==> src/rtl/blk_ram_stream_reader_pkg.sv <==
// Shared definitions for the block-RAM stream reader: FSM encoding,
// default geometry and the FIFO occupancy-counter width helper.
package blk_rd_pkg;

  localparam int DEF_ADDR_W     = 6;
  localparam int DEF_DATA_W     = 8;
  localparam int DEF_FIFO_DEPTH = 2;

  // FSM encoding kept as plain constants so older blocks can share it.
  localparam int STATE_W = 2;
  localparam logic [STATE_W-1:0] ST_IDLE  = 2'd0;
  localparam logic [STATE_W-1:0] ST_RUN   = 2'd1;
  localparam logic [STATE_W-1:0] ST_DRAIN = 2'd2;
  localparam logic [STATE_W-1:0] ST_FIN   = 2'd3;

  // Width needed to hold an occupancy count of 0..depth inclusive.
  function automatic int fifo_cnt_w(input int depth);
    return $clog2(depth + 1);
  endfunction

  localparam int DEF_FIFO_CNT_W = fifo_cnt_w(DEF_FIFO_DEPTH);

endpackage

==> src/rtl/blk_ram_stream_reader_fifo.sv <==
// Small synchronous first-word-fall-through FIFO that buffers block-RAM
// read data in front of the output stream. The head entry is always
// visible on head_data; head_data reads as zero while the FIFO is empty.
module rd_stream_fifo #(
  parameter int DEPTH = 2,
  parameter int WIDTH = 8,
  parameter int CNT_W = $clog2(DEPTH + 1)
) (
  input  logic             clk,
  input  logic             rst,
  input  logic             push,
  input  logic [WIDTH-1:0] push_data,
  input  logic             pop,
  output logic [WIDTH-1:0] head_data,
  output logic [CNT_W-1:0] count,
  output logic             empty,
  output logic             full
);

  localparam int PTR_W = (DEPTH > 1) ? $clog2(DEPTH) : 1;
  localparam logic [PTR_W-1:0] PTR_LAST = PTR_W'(DEPTH - 1);
  localparam logic [PTR_W-1:0] PTR_ONE  = PTR_W'(1);
  localparam logic [CNT_W-1:0] CNT_FULL = CNT_W'(DEPTH);
  localparam logic [CNT_W-1:0] CNT_ONE  = CNT_W'(1);

  logic [WIDTH-1:0] mem_q [DEPTH];
  logic [PTR_W-1:0] wr_ptr_q, wr_ptr_d;
  logic [PTR_W-1:0] rd_ptr_q, rd_ptr_d;
  logic [CNT_W-1:0] count_q, count_d;
  logic             do_push, do_pop;

  assign empty     = (count_q == '0);
  assign full      = (count_q == CNT_FULL);
  assign count     = count_q;
  assign do_pop    = pop & ~empty;
  // A push into a full FIFO is only legal when the head leaves the same cycle.
  assign do_push   = push & (~full | do_pop);
  assign head_data = empty ? '0 : mem_q[rd_ptr_q];

  function automatic logic [PTR_W-1:0] ptr_inc(input logic [PTR_W-1:0] p);
    return (p == PTR_LAST) ? '0 : p + PTR_ONE;
  endfunction

  // Next pointers and occupancy; push and pop together leave the count unchanged.
  always_comb begin
    // NOTE: every output of a combinational block gets a default first, so no path can infer a latch.
    wr_ptr_d = wr_ptr_q;
    rd_ptr_d = rd_ptr_q;
    count_d  = count_q;
    if (do_push) wr_ptr_d = ptr_inc(wr_ptr_q);
    if (do_pop)  rd_ptr_d = ptr_inc(rd_ptr_q);
    case ({do_push, do_pop})
      2'b10:   count_d = count_q + CNT_ONE;
      2'b01:   count_d = count_q - CNT_ONE;
      default: count_d = count_q;
    endcase
  end

  // Pointer and count registers with synchronous reset.
  always_ff @(posedge clk) begin
    // NOTE: sequential state uses non-blocking assignments so every flop samples pre-edge values.
    if (rst) begin
      wr_ptr_q <= '0;
      rd_ptr_q <= '0;
      count_q  <= '0;
    end else begin
      wr_ptr_q <= wr_ptr_d;
      rd_ptr_q <= rd_ptr_d;
      count_q  <= count_d;
    end
  end

  // Storage array written on accepted pushes.
  always_ff @(posedge clk) begin
    // NOTE: the storage is deliberately not reset; emptiness comes from count_q and the head is masked.
    if (do_push) mem_q[wr_ptr_q] <= push_data;
  end

endmodule

==> src/rtl/blk_ram_stream_reader.sv <==
// Reads LEN words from a 1-cycle-latency block RAM starting at BASE_ADDR
// and streams them out in address order on valid/ready. Reads are issued
// only while the FIFO plus the read in flight leave room for one more, so
// back-pressure can neither drop nor repeat a word.
module blk_ram_stream_reader
  import blk_rd_pkg::*;
#(
  parameter int ADDR_W     = DEF_ADDR_W,
  parameter int DATA_W     = DEF_DATA_W,
  parameter int FIFO_DEPTH = DEF_FIFO_DEPTH
) (
  input  logic              clk,
  input  logic              rst,
  input  logic              start,
  input  logic [ADDR_W-1:0] base_addr,
  input  logic [ADDR_W:0]   len,
  output logic              busy,
  output logic              done,
  output logic              mem_en,
  output logic [ADDR_W-1:0] mem_addr,
  input  logic [DATA_W-1:0] mem_rdata,
  output logic [DATA_W-1:0] out_data,
  output logic              out_valid,
  input  logic              out_ready,
  output logic              out_last
);

  localparam int CNT_W = fifo_cnt_w(FIFO_DEPTH);
  localparam logic [CNT_W:0]    DEPTH_L  = (CNT_W + 1)'(FIFO_DEPTH);
  localparam logic [ADDR_W:0]   LEN_ONE  = (ADDR_W + 1)'(1);
  localparam logic [ADDR_W-1:0] ADDR_ONE = ADDR_W'(1);

  logic [STATE_W-1:0] state_q, state_d;
  logic [ADDR_W-1:0]  addr_q, addr_d;
  logic [ADDR_W:0]    len_q, len_d;
  logic [ADDR_W:0]    rd_left_q, rd_left_d;
  logic [ADDR_W:0]    acc_q, acc_d;
  logic               inflight_q;

  logic [CNT_W-1:0]   fifo_count;
  logic               fifo_empty, fifo_full;
  logic               pop;
  logic [CNT_W:0]     occ_next;

  assign pop = out_valid & out_ready;

  // Occupancy after this edge: buffered words plus the word landing now, minus the one leaving.
  assign occ_next = {1'b0, fifo_count}
                  + {{CNT_W{1'b0}}, inflight_q}
                  - {{CNT_W{1'b0}}, pop};

  // A new read is issued only if its data will still find a free slot when it arrives.
  assign mem_en   = (state_q == ST_RUN) && (occ_next < DEPTH_L);
  assign mem_addr = addr_q;

  assign busy      = (state_q == ST_RUN) || (state_q == ST_DRAIN);
  assign done      = (state_q == ST_FIN);
  assign out_valid = ~fifo_empty;
  assign out_last  = out_valid && (acc_q == len_q - LEN_ONE);

  rd_stream_fifo #(
    .DEPTH (FIFO_DEPTH),
    .WIDTH (DATA_W),
    .CNT_W (CNT_W)
  ) u_fifo (
    .clk       (clk),
    .rst       (rst),
    .push      (inflight_q),
    .push_data (mem_rdata),
    .pop       (pop),
    .head_data (out_data),
    .count     (fifo_count),
    .empty     (fifo_empty),
    .full      (fifo_full)
  );

  // Transfer sequencing: IDLE -> RUN -> DRAIN -> FIN, or IDLE -> FIN for an empty transfer.
  always_comb begin
    state_d = state_q;
    case (state_q)
      ST_IDLE:  if (start) state_d = (len == '0) ? ST_FIN : ST_RUN;
      ST_RUN:   if (mem_en && (rd_left_q == LEN_ONE)) state_d = ST_DRAIN;
      ST_DRAIN: if (fifo_empty && !inflight_q && (acc_q == len_q)) state_d = ST_FIN;
      ST_FIN:   state_d = ST_IDLE;
      default:  state_d = ST_IDLE;
    endcase
  end

  // Capture the request at start, then advance the address and both counters as reads and handshakes occur.
  always_comb begin
    addr_d    = addr_q;
    len_d     = len_q;
    rd_left_d = rd_left_q;
    acc_d     = acc_q;
    if ((state_q == ST_IDLE) && start) begin
      addr_d    = base_addr;
      len_d     = len;
      rd_left_d = len;
      acc_d     = '0;
    end
    if (mem_en) begin
      addr_d    = addr_q + ADDR_ONE;
      rd_left_d = rd_left_q - LEN_ONE;
    end
    if (pop) acc_d = acc_q + LEN_ONE;
  end

  // Control and counter registers; reset also discards any read still in flight.
  always_ff @(posedge clk) begin
    if (rst) begin
      state_q    <= ST_IDLE;
      addr_q     <= '0;
      len_q      <= '0;
      rd_left_q  <= '0;
      acc_q      <= '0;
      inflight_q <= 1'b0;
    end else begin
      state_q    <= state_d;
      addr_q     <= addr_d;
      len_q      <= len_d;
      rd_left_q  <= rd_left_d;
      acc_q      <= acc_d;
      inflight_q <= mem_en;
    end
  end

  // Arriving read data must never meet a full FIFO that is not draining.
  a_no_overflow: assert property (@(posedge clk) disable iff (rst)
    !(inflight_q && fifo_full && !pop));

endmodule

==> config.mk <==
export PLATFORM = asap7
export DESIGN_NAME = blk_ram_stream_reader
export DESIGN_NICKNAME = d
export VERILOG_FILES = /design/src/rtl/blk_ram_stream_reader_pkg.sv /design/src/rtl/blk_ram_stream_reader_fifo.sv /design/src/rtl/blk_ram_stream_reader.sv
export SDC_FILE = /design/constraint.sdc
export NUM_CORES = 1
export LEC_CHECK = 0
export BUFFER_PORTS_ARGS = -buffer_cell BUFx2_ASAP7_75t_R
export CAP_MARGIN = 20
export CORE_ASPECT_RATIO = 1.2
export CORE_MARGIN = 1
export CORE_UTILIZATION = 59
export CORNER = TC
export CTS_CLUSTER_SIZE = 12
export DETAILED_ROUTE_END_ITERATION = 8
export PLACE_DENSITY = 0.85
export SYNTH_ARGS = -nofsm -noshare
export SYNTH_HDL_FRONTEND = slang
export SYNTH_HIERARCHICAL = 1
export SYNTH_MINIMUM_KEEP_SIZE = 0
export SYNTH_SLANG_ARGS = --single-unit
export TNS_END_PERCENT = 50
==> constraint.sdc <==
# times in ps, capacitances in fF
create_clock -name clk -period 390 [get_ports clk]
set_input_delay 39 -clock clk [delete_from_list [all_inputs] [get_ports clk]]
set_output_delay 39 -clock clk [all_outputs]
set_load 0.5 [all_outputs]
==> asap7_excerpts/config.mk <==
# Some lines of asap7/config.mk
# A value set with ?= is a default, which the design's own settings replace.
export DONT_USE_CELLS          = *x1p*_ASAP7* *xp*_ASAP7*
export DONT_USE_CELLS          += SDF* ICG*
export MIN_ROUTING_LAYER       ?= M2
export MIN_CLK_ROUTING_LAYER   ?= M4
export MAX_ROUTING_LAYER       ?= M7
==> asap7_excerpts/tech.lef <==
# Some lines of asap7/lef/asap7_tech_1x_201209.lef
LAYER M2
  TYPE ROUTING ;
  DIRECTION HORIZONTAL ;
  WIDTH 0.018 ;
  PITCH 0.045 0.036 ;
END M2
LAYER M3
  TYPE ROUTING ;
  DIRECTION VERTICAL ;
  PITCH 0.036 ;
  WIDTH 0.018 ;
END M3
LAYER M4
  TYPE ROUTING ;
  DIRECTION HORIZONTAL ;
  PITCH 0.048 ;
  WIDTH 0.024 ;
END M4
LAYER M5
  TYPE ROUTING ;
  DIRECTION VERTICAL ;
  PITCH 0.048 ;
  WIDTH 0.024 ;
END M5
LAYER M6
  TYPE ROUTING ;
  DIRECTION HORIZONTAL ;
  PITCH 0.064 ;
  WIDTH 0.032 ;
END M6
LAYER M7
  TYPE ROUTING ;
  DIRECTION VERTICAL ;
  PITCH 0.064 ;
  WIDTH 0.032 ;
  TYPE ROUTING ;
  DIRECTION VERTICAL ;
END M7
# Some lines of asap7/lef/asap7sc7p5t_28_R_1x_220121a.lef
SITE asap7sc7p5t
  CLASS CORE ;
  SIZE 0.054 BY 0.270 ;
END asap7sc7p5t
==> asap7_excerpts/setRC.tcl <==
# Some lines of asap7/setRC.tcl
# Resistance in kohm and capacitance in fF, per um of wire. Final timing uses extracted values instead.
set_layer_rc -layer M2 -resistance 4.62311E-02 -capacitance 1.84542E-01
set_layer_rc -layer M3 -resistance 3.63251E-02 -capacitance 1.53955E-01
set_layer_rc -layer M4 -resistance 2.03083E-02 -capacitance 1.89434E-01
set_layer_rc -layer M5 -resistance 1.93005E-02 -capacitance 1.71593E-01
set_layer_rc -layer M6 -resistance 1.18619E-02 -capacitance 1.76146E-01
set_layer_rc -layer M7 -resistance 1.25311E-02 -capacitance 1.47030E-01
set_wire_rc -signal -resistance 3.23151E-02 -capacitance 1.73323E-01
set_wire_rc -clock -resistance 5.13971E-02 -capacitance 1.44549E-01
==> asap7_excerpts/cells.lib <==
/* An excerpt, not the whole library; the values are those that the flow read. Cells: for some kinds
   of gate, the type with the most instances after synthesis of run 1. Some cells of the worst setup
   path after synthesis of run 1 are included. Some of that path's arcs have their delay table, with
   only the index points near the path's slews and loads. Where several tables fit an arc's edges,
   the slowest sets its delay; tables that set no delay on this path are left out. The other tables
   are samples, cut to their first index points. All files have the units and conditions of the
   first. Everything else is left out. */
/* asap7/lib/NLDM/asap7sc7p5t_INVBUF_RVT_TT_nldm_220122.lib.gz */
library (asap7sc7p5t_INVBUF_RVT_TT_nldm_211120) {
  delay_model : table_lookup;
  capacitive_load_unit (1,ff);
  leakage_power_unit : "1pW";
  time_unit : "1ps";
  voltage_unit : "1V";
  nom_temperature : 25;
  nom_voltage : 0.7;
  operating_conditions (PVT_0P7V_25C) {
    process : 1;
    temperature : 25;
    voltage : 0.7;
  }
  lu_table_template (delay_template_7x7_x1) {
    variable_1 : input_net_transition;
    variable_2 : total_output_net_capacitance;
  }
  cell (BUFx2_ASAP7_75t_R) {
    area : 0.0729;
    pin (Y) {
      direction : output;
      function : "A";
      timing () {
        related_pin : "A";
        timing_sense : positive_unate;
        timing_type : combinational;
        cell_rise (delay_template_7x7_x1) {
          index_1 ("10, 20, 40");
          index_2 ("2.88, 5.76");
          values ( \
            "22.2233, 28.3809", \
            "25.515, 31.5351", \
            "31.04, 37.1229" \
          );
        }
      }
    }
    pin (A) {
      direction : input;
      capacitance : 0.534279;
      rise_capacitance : 0.534279;
      fall_capacitance : 0.53423;
    }
  }
  cell (INVx1_ASAP7_75t_R) {
    area : 0.04374;
    leakage_power () {
      value : 51.1588;
    }
    pin (Y) {
      direction : output;
      function : "!A";
    }
    pin (A) {
      direction : input;
      capacitance : 0.619928;
      rise_capacitance : 0.619928;
      fall_capacitance : 0.619647;
    }
  }
  cell (INVx3_ASAP7_75t_R) {
    area : 0.0729;
    pin (Y) {
      direction : output;
      function : "!A";
      timing () {
        related_pin : "A";
        timing_sense : negative_unate;
        timing_type : combinational;
        cell_fall (delay_template_7x7_x1) {
          index_1 ("40, 80, 160, 320");
          index_2 ("2.88, 5.76");
          values ( \
            "14.5221, 19.9901", \
            "19.1248, 26.7309", \
            "24.9279, 35.4328", \
            "31.8208, 46.311" \
          );
        }
      }
    }
    pin (A) {
      direction : input;
      capacitance : 1.76686;
      rise_capacitance : 1.76574;
      fall_capacitance : 1.76686;
    }
  }
}
/* asap7/lib/NLDM/asap7sc7p5t_OA_RVT_TT_nldm_211120.lib.gz */
library (asap7sc7p5t_OA_RVT_TT_nldm_211120) {
  lu_table_template (delay_template_7x7_x1) {
    variable_1 : input_net_transition;
    variable_2 : total_output_net_capacitance;
  }
  cell (OA21x2_ASAP7_75t_R) {
    area : 0.10206;
    leakage_power () {
      value : 177.822;
    }
    pin (Y) {
      direction : output;
      function : "(A1 * B) + (A2 * B)";
      timing () {
        related_pin : "B";
        timing_sense : positive_unate;
        timing_type : combinational;
        when : "(A1 * !A2)";
        cell_rise (delay_template_7x7_x1) {
          index_1 ("5, 10, 20, 40");
          index_2 ("1.44, 2.88, 5.76");
          values ( \
            "21.7928, 25.4705, 31.8497", \
            "22.9436, 26.6196, 33.0126", \
            "25.2324, 28.9025, 35.2839", \
            "29.2952, 33.0099, 39.4472" \
          );
        }
      }
    }
    pin (A1) {
      direction : input;
      capacitance : 0.554684;
      rise_capacitance : 0.547145;
      fall_capacitance : 0.554684;
    }
    pin (A2) {
      direction : input;
      capacitance : 0.584891;
      rise_capacitance : 0.583924;
      fall_capacitance : 0.584891;
    }
    pin (B) {
      direction : input;
      capacitance : 0.572654;
      rise_capacitance : 0.572654;
      fall_capacitance : 0.565111;
    }
  }
}
/* asap7/lib/NLDM/asap7sc7p5t_SEQ_RVT_TT_nldm_220123.lib */
library (asap7sc7p5t_SEQ_RVT_TT_nldm_220123) {
  power_lut_template (passive_power_template_7x1) {
    variable_1 : input_transition_time;
  }
  cell (DFFHQNx1_ASAP7_75t_R) {
    area : 0.2916;
    leakage_power () {
      value : 229.737;
    }
    pin (QN) {
      direction : output;
      function : "IQN";
    }
    pin (CLK) {
      direction : input;
      capacitance : 0.474736;
      rise_capacitance : 0.474467;
      fall_capacitance : 0.474736;
      internal_power () {
        when : "(!D * !QN)";
        fall_power (passive_power_template_7x1) {
          index_1 ("5, 10, 20");
          values ( \
            "0.573837, 0.570405, 0.564506" \
          );
        }
      }
    }
    pin (D) {
      direction : input;
      capacitance : 0.558822;
      rise_capacitance : 0.558822;
      fall_capacitance : 0.555706;
    }
    ff (IQN,IQNN) {
      clocked_on : "CLK";
      next_state : "!D";
    }
  }
}
/* asap7/lib/NLDM/asap7sc7p5t_SIMPLE_RVT_TT_nldm_211120.lib.gz */
library (asap7sc7p5t_SIMPLE_RVT_TT_nldm_211120) {
  lu_table_template (delay_template_7x7_x1) {
    variable_1 : input_net_transition;
    variable_2 : total_output_net_capacitance;
  }
  cell (NAND2x1_ASAP7_75t_R) {
    area : 0.08748;
    pin (Y) {
      direction : output;
      function : "(!A) + (!B)";
      timing () {
        related_pin : "A";
        timing_sense : negative_unate;
        timing_type : combinational;
        cell_fall (delay_template_7x7_x1) {
          index_1 ("10, 20");
          index_2 ("1.44, 2.88, 5.76, 11.52");
          values ( \
            "10.9406, 15.108, 23.3538, 39.8414", \
            "13.1409, 17.5877, 25.8649, 42.3261" \
          );
        }
      }
    }
    pin (A) {
      direction : input;
      capacitance : 0.990183;
      rise_capacitance : 0.990183;
      fall_capacitance : 0.953971;
    }
    pin (B) {
      direction : input;
      capacitance : 0.990331;
      rise_capacitance : 0.988843;
      fall_capacitance : 0.990331;
    }
  }
}
Use of the excerpt's cells after synthesis of run 1
{ "synth_cell_usage": {"columns": ["cell", "count", "total_area_um2"], "rows": [
  ["DFFHQNx1", 51, 14.872],
  ["INVx1", 45, 1.968],
  ["OA21x2", 29, 2.960],
  ["NAND2x1", 28, 2.449],
  ["BUFx2", 11, 0.802],
  ["INVx3", 1, 0.073],
  ["types not in the excerpt (36)", 189, 22.234],
  ["total", 354, 45.358]
]} }

Slew, load and delay along the worst setup path after synthesis of run 1
Ideal clock, no wire load.
{ "synth_path_start": {"path_type": "reg2reg", "launch_clk_at_ps": 0.0} }
{ "synth_path_arcs": {"columns": ["cell", "pins", "edge_in_out", "in_slew_ps", "fanout", "load_cap_fF", "cell_delay_ps", "t_out_ps"], "rows": [
  ["DFFHQNx1", "CLK to QN", "rise to fall", 0.0, 5, 5.04, 66.5, 66.5],
  ["NAND2x1", "B to Y", "fall to rise", 48.6, 2, 1.09, 21.8, 88.3],
  ["BUFx2", "A to Y", "rise to rise", 23.5, 10, 4.73, 30.4, 118.6],
  ["INVx1", "A to Y", "rise to fall", 24.7, 3, 3.93, 23.4, 142.0],
  ["INVx5", "A to Y", "fall to rise", 30.6, 6, 4.48, 14.4, 156.4],
  ["NAND2x1", "A to Y", "rise to fall", 16.1, 8, 5.52, 24.2, 180.6],
  ["INVx1", "A to Y", "fall to rise", 37.2, 11, 9.10, 52.0, 232.6],
  ["INVx3", "A to Y", "rise to fall", 83.4, 4, 3.14, 20.1, 252.6],
  ["AO31x2", "A3 to Y", "fall to fall", 23.5, 7, 8.28, 37.8, 290.4],
  ["BUFx12f", "A to Y", "fall to fall", 31.6, 10, 8.76, 26.3, 316.7],
  ["NAND2x2", "B to Y", "fall to rise", 11.1, 1, 0.57, 8.8, 325.5],
  ["OA21x2", "B to Y", "rise to rise", 16.2, 1, 0.56, 22.1, 347.6]
]} }
{ "synth_capture": {"arrival_time_ps": 347.6, "required_time_ps": 372.5, "setup_slack_ps": 24.9} }

==> results of run 1 <==
[worst max-delay path: cells and delay by family, from the launching register on]
kind	cells	cell delay (ps)
AOI/OAI and AO/OA	2	51
xor gates and xnor gates	1	43
buffers and inverters	1	20
DFF	1	80
and+or+nand+nor	2	68
[area by class of cell]
type,instances,area [um^2],share of cell area
Clock buffer,5,0.365,0.00713
Clock inverter,3,0.539,0.0105
Inverter,49,2.29,0.0448
Multi-Input combinational cell,235,26.5,0.518
Sequential cell,51,14.9,0.291
Tap cell,70,2.04,0.0399
Timing Repair Buffer,60,4.55,0.0889
[layer usage]
metal | wire (um) | GRT usage | up-vias
M7 | 0 | 0 | -
M6 | 0 | 0 | 0
M5 | 24 | 0.0202 | 0
M4 | 86 | 0.0243 | 27
M3 | 435 | 0.197 | 203
M2 | 310 | 0.210 | 1852
M1 | - | - | 1361
[power breakdown]
group | switching, mW | internal (mW) | leakage (nW) | total, mW
sequential | 0.0329 | 0.219 | 11.5 | 0.252
clock | 0.0577 | 0.0192 | 0.765 | 0.0768
combinational | 0.0816 | 0.106 | 31.3 | 0.188
total | 0.172 | 0.345 | 43.5 | 0.517
[metrics by stage]
stage | std cells | area [um^2] | utilization
floorplan | 353 | 45.3 | -
CTS | 473 | 51.1 | 0.681
detailed placement | 455 | 49.4 | 0.658
global placement | 455 | 49.4 | 0.658
finish | 473 | 51.1 | 0.682
global route | 473 | 51.1 | 0.682
[worst max-delay path by stage]
stage,end,start,depth (start not counted)
after floorplan,u_fifo/mem_q[0][2],u_fifo/count[1],11
after global placement,rd_left_q[0],u_fifo/count[0],8
after detailed placement,rd_left_q[0],u_fifo/count[0],8
after CTS,mem_en,u_fifo/count[0],8
after global routing,out_last,len_q[2],6
final,out_last,len_q[2],6
[placed cells by master (no fill, tap or decap), types with 4 or more instances in the layout]
cell type / instances
AND5x1: 5
INVx1: 45
BUFx3: 7
XNOR2x2: 5
OR3x1: 21
DFFHQNx1: 51
OR4x1: 5
AND3x1: 9
AO21x1: 8
OA21x2: 29
NOR2x1: 11
OA211x2: 28
AND2x2: 10
XOR2x2: 8
BUFx2: 57
AOI211x1: 5
AO32x1: 4
AO221x2: 8
NAND2x1: 27
AOI21x1: 8
AND4x1: 13
[sequential cells by signal (all words and copies together), names as in the netlist, named ones only]
name,flops
u_fifo/count,2
rd_left_q,7
inflight_q,1
u_fifo/mem_q,16
u_fifo/wr_ptr_q,1
len_q,7
mem_addr,6
acc_q,7
u_fifo/rd_ptr_q,1
state_q,2
[repair_timing]
item,4_1_cts,5_1_grt
cloned,0,0
setup buffers,1,0
hold buffers,9,0
resized for setup,1,1
setup endpoints to repair,1,1
pin swaps,1,0
hold endpoints to repair,9,0
==> metrics.md, run 1 <==
| Metric | Value |
|---|---|
| Status | finished clean |
| RSZ-0062 raised after global routing | no |
| Reg-to-Reg End | rd_left_q[0] |
| Fin. Hold Viols | 0 |
| Avg Cell Area, Syn | ~0.13 um^2 |
| Die area | 116 um^2 |
| Die H | between 10 and 15 um |
| CP Launch Type | flop |
| Worst Setup Slack, final | 26.1 ps |
| Crit share post-route | 0.933 |
| Crit path DAT | 325 ps |
| Pleak | approximately 44 nW |
| DR WL/cell | 1.81 um |
| Critical-path cell list | XNOR2x2 -> OR3x1 -> OA211x2 -> OR4x1 -> AOI211x1 -> BUFx2 |
| First-pass GRT wire length | roughly 1400 um |
| DRC Markers | 0 |
| Fill cells | 391 |
| Power per cell area | 10100 nW/um^2 |
| Hold crit path type | input port to flop |
| Worst reg2reg setup slack | around 39 ps |
| Max incr delay on CP | 80 ps |
| Rows | 35 |
| Dpl hpwl | 638 um |
| Vias/cell | 7.28 |
| Htree depth | 2 |
| Worst slack, placed | between 50 and 60 ps |
| Total power | 0.517 mW |
| Share of layout cells above drive strength 1 | 0.444 |
| CP Data Required Time | 351 ps |
| Slew @ Worst Pin | 159 ps |
| Post-route ant nets | 0 |
| Sum of negative setup slack | 0 ps |
| CTS tree | built |
| Placer Congestion | between 0.5 and 0.6 |
| Worst-case hold path end point | len_q[4] |
| CTS root buf | BUFx2 |
| Gr ovfl total | 0 |
| Final WL | 855 um |
| Fmax | 2.75 GHz |
| Worst skew pair latency | 61 ps |
| Core Footprint | 75.0 um^2 |
| Post-synth net total | 378 |
| Largest net degree at the start of global routing | 25 |
| GRT Util Overall | 0.0934 |
| Worst hold slack | 3.96 ps |
| Number of buffers created by CTS | 5 |
| Max_cap viols | 0 |
| # nets final | 427 |
| # diodes | 0 |
| Max Root-Sink Buffers | 2 |
| PortBufs | 43 |
| Synthesized instance count | 353 |
| Worst Setup End Kind | output port |
| Worst-case reg-to-reg path depth | 9 |
| Clock sinks | 51 |
| Fin crit period | 364 ps |
| P&R area growth vs syn | 13.0% |
| Starting Density | 0.604 |
| Setup Skew | approximately 5.7 ps |
| Max Slew Vio Count | 0 |
| Setup Viol. Count Final | 0 |
| HP Start | len[4] |
| 1st-iter DRT viols | 66 |
| Vias | 3443 |
| Crit-path slowest cell | DFFHQNx1 |
| Hold depth | 2 |
| First-pass DRT Iterations | 4 |
| Boundary pin count | 44 |
| Relative slew margins | 0.503 |
| Mapped cell area | approximately 45 um^2 |
| Critical path fanouts, max | 6 |
| Clock-pin transition on the worst setup and hold timing paths | 53 ps |
| Worst Setup Path Type | flop to output port |
| FF-to-FF Start | u_fifo/count[0] |
| Maximum vdd drop | 2420 uV |
| Vias in the first global route | 3250 |
| Ys Warns | 33 |
| Die width | 10.0 um |
Note: power is estimated with default switching activity, not from simulation.
==> inputs of run 2 (changes only) <==
- CORE_ASPECT_RATIO: 1.2 -> 2
==> metrics.md, run 2 (synthesis gave the netlist of run 1 again) <==
| Metric | Value |
|---|---|
| # nets final | 422 (was 427) |
| Fin crit period | 377 ps (was 364 ps) |
| Setup Viol. Count Final | 0 (unchanged) |
| Worst-case reg-to-reg path depth | 8 (was 9) |
| Fin. Hold Viols | 0 (unchanged) |
| Largest net degree at the start of global routing | 25 (unchanged) |
| Clk network pwr share | 0.151 (was 0.149) |
| RSZ-0062 raised after global routing | no (unchanged) |
| Most Crowded Layer GR | M3 (was M2) |
| Worst slack, placed | 53.8 ps (was 57.1 ps) |
| Comb power frac | 0.362 (was 0.364) |
| Critical path fanouts, max | 11 (was 6) |
| Worst Setup Path Type | flop to output port (unchanged) |
| CP Launch Type | flop (unchanged) |
| Final WL | 896 um (was 855 um) |
| Relative slew margins | 0.507 (was 0.503) |
| Total power | 0.519 mW (was 0.517 mW) |
| M3 Usage GRT | 0.226 (was 0.197) |
| Vias in the first global route | 3274 (was 3250) |
| Worst Setup Slack, final | 12.5 ps (was 26.1 ps) |
| Max reg flops | 16 (unchanged) |
| Number of buffers created by CTS | 5 (unchanged) |
| Setup Skew | 3.74 ps (was 5.71 ps) |
| Switching power share of the total | 0.320 (was 0.333) |
| Dpl hpwl | 679 um (was 638 um) |
| PortBufs | 43 (unchanged) |
| CTS root buf | BUFx4 (was BUFx2) |
| Bufs and invs on worst path | 4 (was 1) |
| Post-route ant nets | 0 (unchanged) |
| Worst skew pair latency | 59 ps (was 61 ps) |
| Starting Density | 0.605 (was 0.604) |
| Die H | 14.4 um (was 11.6 um) |
| Hold depth | 2 (unchanged) |
| Worst Setup End Kind | output port (unchanged) |
| Most common cell after layout, fill and taps aside | DFFHQNx1 (was BUFx2) |
| Pleak | 43.1 nW (was 43.5 nW) |
| 1st-iter DRT viols | 65 (was 66) |
| Sw power | 0.166 mW (was 0.172 mW) |
| Max incr delay on CP | 60 ps (was 80 ps) |
| Gr ovfl total | 0 (unchanged) |
| Crit path DAT | 338 ps (was 325 ps) |
| Power per cell area | 10100 nW/um^2 (about the same) |
| Top reg by flops | u_fifo/mem_q (unchanged) |
| # diodes | 0 (unchanged) |
| M2 usage in global routing | 0.175 (was 0.210) |
| Internal power component | 0.353 mW (was 0.345 mW) |
| DP Cell Count | 475 (was 455) |
| Vias | 3453 (was 3443) |
| Rows | 45 (was 35) |
| Die width | 8.19 um (was 10.0 um) |
| Crit-path most repeated cell | INVx1 |
| Final Cell Area | 51.2 um^2 (was 51.1 um^2) |
| Status | finished clean (unchanged) |
| CP Data Required Time | 351 ps (about the same) |
| Share of layout cells above drive strength 1 | 0.435 (was 0.444) |
| Clock sinks | 51 (unchanged) |
| Vias/cell | 7.08 (was 7.28) |
| Grt M4 use | 0.0232 (was 0.0243) |
| Boundary pin count | 44 (unchanged) |
| First-pass DRT Iterations | 4 (unchanged) |
| Htree depth | 2 (unchanged) |
| Critical-path cell list | NAND2x1 -> INVx1 -> INVx5 -> AND4x2 -> XNOR2x2 -> NAND2x2 -> INVx1 -> BUFx2 (was XNOR2x2 -> OR3x1 -> OA211x2 -> OR4x1 -> AOI211x1 -> BUFx2) |
| Die area | 118 um^2 (was 116 um^2) |
| CTS tree | built (unchanged) |
| Core Footprint | 74.8 um^2 (was 75.0 um^2) |
| Crit-path slowest cell | DFFHQNx1 (unchanged) |
| GRT Util Overall | 0.0952 (was 0.0934) |
| Max Slew Vio Count | 0 (unchanged) |
| Final Instance Count excl. Fillers | 488 (was 473) |
| Maximum vdd drop | 2130 uV (was 2420 uV) |
| Slew @ Worst Pin | 158 ps (was 159 ps) |
| P&R area growth vs syn | 13.1% (was 13.0%) |
| Clock-pin transition on the worst setup and hold timing paths | 29 ps (was 53 ps) |
| Sequential Power Share | 0.487 (was 0.488) |
| Dpl cell area | 49.9 um^2 (was 49.4 um^2) |
| First-pass GRT wire length | 1460 um (was 1450 um) |
| Sum of negative setup slack | 0 ps (unchanged) |
| Fmax | 2.65 GHz (was 2.75 GHz) |
| Crit share post-route | 0.968 (was 0.933) |
| DR WL/cell | 1.84 um (was 1.81 um) |
| Max_cap viols | 0 (unchanged) |
| Commonest cells after routing, fill and taps aside | 51 x DFFHQNx1, 48 x BUFx2, 45 x INVx1, 29 x OA21x2, 28 x OA211x2 (was 57 x BUFx2, 51 x DFFHQNx1, 45 x INVx1, 29 x OA21x2, 28 x OA211x2) |
| Max Root-Sink Buffers | 2 (unchanged) |
| DRC Markers | 0 (unchanged) |
| Placer Congestion | 0.534 (was 0.535) |
| Delay-heaviest family, CP | simple AND/OR/NAND/NOR gates (was flip-flops) |
| Fill cells | 402 (was 391) |
| Hold crit path type | input port to flop (unchanged) |
| Critical Path Stages | 8 (was 6) |
-- run 2: per-stage QoR --
step | hold WS [ps] | utilization
after global placement | 67.2 | 0.667
after floorplan | 34.7 | -
final | 1.72 | 0.685
after CTS | 0.417 | 0.679
after global routing | 0.186 | 0.685
after detailed placement | 67.3 | 0.667
-- run 2: final timing paths --
check	from	to	slack, ps
hold reg to reg	u_fifo/mem_q[1][1]	u_fifo/mem_q[1][1]	67
setup reg to reg	u_fifo/count[0]	mem_addr[5]	70
setup / recovery	u_fifo/count[0]	mem_en	13
hold / removal	mem_rdata[4]	u_fifo/mem_q[0][4]	2
-- run 2: routing by layer --
metal  wire [um]  vias up
M5            24        0
M4            63       34
M1             -     1351
M6             0        0
M2           286     1883
M3           520      185
M7             0        -
-- run 2: final cells by class --
class | instances | area [um^2] | share of cell area
Multi-Input combinational cell | 236 | 26.7 | 0.521
Sequential cell | 51 | 14.9 | 0.290
Timing Repair Buffer | 54 | 4.04 | 0.0789
Tap cell | 90 | 2.62 | 0.0512
Inverter | 49 | 2.29 | 0.0447
Clock buffer | 6 | 0.583 | 0.0114
Clock inverter | 2 | 0.146 | 0.00285
-- run 2: repair_timing --
item,CTS,global route
endpoints found under the setup margin,1,1
gates resized for setup,0,2
gates cloned,1,0
hold buffers,0,4
hold endpoints to repair,0,4
pin swaps,1,0
setup buffers,0,0
-- run 2: power groups by stage --
stage                     clock network, mW  registers, mW  logic [mW]
after global placement                    0          0.259       0.182
after detailed placement                  0          0.260       0.184
after floorplan                           0          0.254       0.164
final                                0.0787          0.253       0.188
after CTS                            0.0793          0.253       0.186
after global routing                 0.0833          0.255       0.197
-- run 2: worst register-to-register path, stage by stage (launching register included) --
cell and delay, ps:
DFFHQNx1 60, NAND2x1 21, INVx1 24, INVx5 17
AND4x2 45, XNOR2x2 55, BUFx3 35, AO32x1 29
AO221x2 35
==> inputs of run 3 (changes only) <==
- REMOVE_ABC_BUFFERS: unset -> 1
==> metrics.md, run 3 (synthesis gave the netlist of run 1 again) <==
| Metric | Value |
|---|---|
| Max_cap viols | 0 (unchanged) |
| Gr ovfl total | 0 (unchanged) |
| Critical-path cell list | NAND2x1 -> INVx1 -> INVx5 -> AND4x2 -> XNOR2x2 -> NAND2x2 -> INVx1 -> BUFx2 (unchanged) |
| Hold depth | 3 (was 2) |
| Setup Viol. Count Final | 0 (unchanged) |
| Vias/cell | 6.95 (was 7.08) |
| DR WL/cell | 1.79 um (was 1.84 um) |
| # nets final | 429 (was 422) |
| Sequential Power Share | 0.436 (was 0.487) |
| Fmax | 2.67 GHz (was 2.65 GHz) |
| # diodes | 0 (unchanged) |
| Max Root-Sink Buffers | 2 (unchanged) |
| Relative slew margins | 0.570 (was 0.507) |
| Setup Skew | 4.74 ps (was 3.74 ps) |
| Maximum vdd drop | 3590 uV (was 2130 uV) |
| HP Start | len[0] (was mem_rdata[4]) |
| First-pass DRT Iterations | 4 (unchanged) |
| Pleak | 45.5 nW (was 43.1 nW) |
| DRC Markers | 0 (unchanged) |
| Sum of negative setup slack | 0 ps (unchanged) |
| Critical path fanouts, max | 7 (was 11) |
| First-pass GRT wire length | 1440 um (was 1460 um) |
| Power per cell area | 11000 nW/um^2 (was 10100 nW/um^2) |
| CP Launch Type | flop (unchanged) |
| Core Footprint | 74.8 um^2 (unchanged) |
| Worst Setup Path Type | flop to output port (unchanged) |
| Max Slew Vio Count | 0 (unchanged) |
| Starting Density | 0.605 (unchanged) |
| RSZ-0062 raised after global routing | no (unchanged) |
| Vias in the first global route | 3246 (was 3274) |
| Die area | 118 um^2 (unchanged) |
| Clock-pin transition on the worst setup and hold timing paths | 30 ps (was 29 ps) |
| Wire length on M3 | 496 um (was 520 um) |
| Worst-case hold path end point | len_q[0] (was u_fifo/mem_q[0][4]) |
| Crit path DAT | 335 ps (was 338 ps) |
| Final WL | 888 um (was 896 um) |
| Dpl hpwl | 665 um (was 679 um) |
| Largest net degree at the start of global routing | 27 (was 25) |
| CP startpoint | u_fifo/count[1] (was u_fifo/count[0]) |
| Die H | 14.4 um (unchanged) |
| Max reg flops | 16 (unchanged) |
| Status | finished clean (unchanged) |
| Hold crit path type | input port to flop (unchanged) |
| Rows | 45 (unchanged) |
| GRT Util Overall | 0.0941 (was 0.0952) |
| Die width | 8.19 um (unchanged) |
| 1st-iter DRT viols | 84 (was 65) |
| Clock sinks | 51 (unchanged) |
| Internal power component | 0.411 mW (was 0.353 mW) |
| PortBufs | 43 (unchanged) |
| Sw power | 0.169 mW (was 0.166 mW) |
| Most common cell after layout, fill and taps aside | BUFx2 (was DFFHQNx1) |
| Share of layout cells above drive strength 1 | 0.447 (was 0.435) |
| Comb power frac | 0.326 (was 0.362) |
| Max incr delay on CP | 67 ps (was 60 ps) |
| Post-route ant nets | 0 (unchanged) |
| Worst reg2reg setup slack | 68 ps (was 70 ps) |
| CP Data Required Time | 351 ps (about the same) |
| Worst slack, placed | 34.5 ps (was 53.8 ps) |
| Clk network pwr share | 0.238 (was 0.151) |
| Crit-path slowest cell | DFFHQNx2 (was DFFHQNx1) |
| Bufs and invs on worst path | 4 (unchanged) |
| Crit-path most repeated cell | INVx1 (unchanged) |
| Commonest cells after routing, fill and taps aside | 51 x BUFx2, 50 x DFFHQNx1, 45 x INVx1, 29 x OA21x2, 28 x OA211x2 (was 51 x DFFHQNx1, 48 x BUFx2, 45 x INVx1, 29 x OA21x2, 28 x OA211x2) |
| Slew @ Worst Pin | 138 ps (was 158 ps) |
| Top reg by flops | u_fifo/mem_q (unchanged) |
| Worst Setup End Kind | output port (unchanged) |
| Crit share post-route | 0.960 (was 0.968) |
| Worst skew pair latency | 61 ps (was 59 ps) |
| Fin. Hold Viols | 0 (unchanged) |
| FF-to-FF Start | u_fifo/count[1] (was u_fifo/count[0]) |
| Placer Congestion | 0.565 (was 0.534) |
| CTS tree | built (unchanged) |
| Vias | 3438 (was 3453) |
| Reg-to-Reg End | rd_left_q[0] (was mem_addr[5]) |
| P&R area growth vs syn | 16.3% (was 13.1%) |
| Fin crit period | 374 ps (was 377 ps) |
| CTS root buf | BUFx4 (unchanged) |
| Switching power share of the total | 0.292 (was 0.320) |
| Detail Route M4 WL | 82 um (was 63 um) |
| Worst-case reg-to-reg path depth | 8 (unchanged) |
| Delay-heaviest family, CP | simple AND/OR/NAND/NOR gates (unchanged) |
| Boundary pin count | 44 (unchanged) |
| M2 Wirelength | 279 um (was 286 um) |
| Worst Setup Slack, final | 15.6 ps (was 12.5 ps) |
| Htree depth | 2 (unchanged) |
| Number of buffers created by CTS | 5 (unchanged) |
## run 3: changes by cell type in the layout (fill, tap and decap cells not counted), sizes merged
cell / before / now
BUF: 60 / 69
INV: 51 / 49
## run 3: power groups by stage
stage	clock (mW)	sequential (mW)	combinational [mW]
detailed placement	0	0.260	0.184
global route	0.143	0.256	0.198
global placement	0	0.260	0.182
finish	0.138	0.253	0.189
floorplan	0	0.257	0.153
CTS	0.139	0.253	0.187
## run 3: worst max-delay path by stage
stage,cells past startpoint,to
6_report,8,mem_en
5_1_grt,8,mem_en
4_1_cts,8,mem_en
3_5_place_dp,8,mem_addr[3]
3_3_place_gp,8,mem_en
2_1_floorplan,9,u_fifo/mem_q[0][0]
## run 3: timing repair
| item | in CTS | in global routing |
|---|---|---|
| setup buffers | 1 | 2 |
| endpoints found under the hold margin | 4 | 4 |
| setup endpoints to repair | 1 | 1 |
| pin swaps | 1 | 1 |
| gates resized for setup | 2 | 1 |
| hold buffers | 4 | 4 |
| cloned | 1 | 0 |
## run 3: per-stage QoR
| stage | utilization | area (um^2) | std cells | total power [mW] | hold slack [ps] |
|---|---|---|---|---|---|
| after floorplan | - | 43.5 | 335 | 0.410 | 33.7 |
| after global placement | 0.667 | 49.9 | 475 | 0.441 | 67.2 |
| after detailed placement | 0.667 | 49.9 | 475 | 0.444 | 67.0 |
| after CTS | 0.697 | 52.1 | 489 | 0.578 | 0.0316 |
| after global routing | 0.704 | 52.6 | 495 | 0.597 | 3.20 |
| final | 0.704 | 52.6 | 495 | 0.580 | 5.24 |
## run 3: cell type report
class | instances | area, um^2
clock buffers | 8 | 1.59
fillers | 401 | 22.1
inverters | 49 | 2.29
multi-input cells | 236 | 26.7
flip-flops and latches | 51 | 14.9
well taps | 90 | 2.62
repair buffers | 61 | 4.59
## run 3: per-layer routing
layer | share of wire | global-route usage | vias to the layer above
M7 | 0 | 0 | -
M6 | 0 | 0 | 0
M5 | 0.034 | 0.0319 | 0
M4 | 0.092 | 0.0278 | 34
M3 | 0.56 | 0.217 | 201
M2 | 0.31 | 0.176 | 1838
M1 | - | - | 1365
## run 3: tightest hold or removal path: cells and delay by family
| family | cells | cell delay [ps] |
|---|---|---|
| buffers and inverters | 2 | 31 |
| AO/OA/AOI/OAI | 1 | 12 |
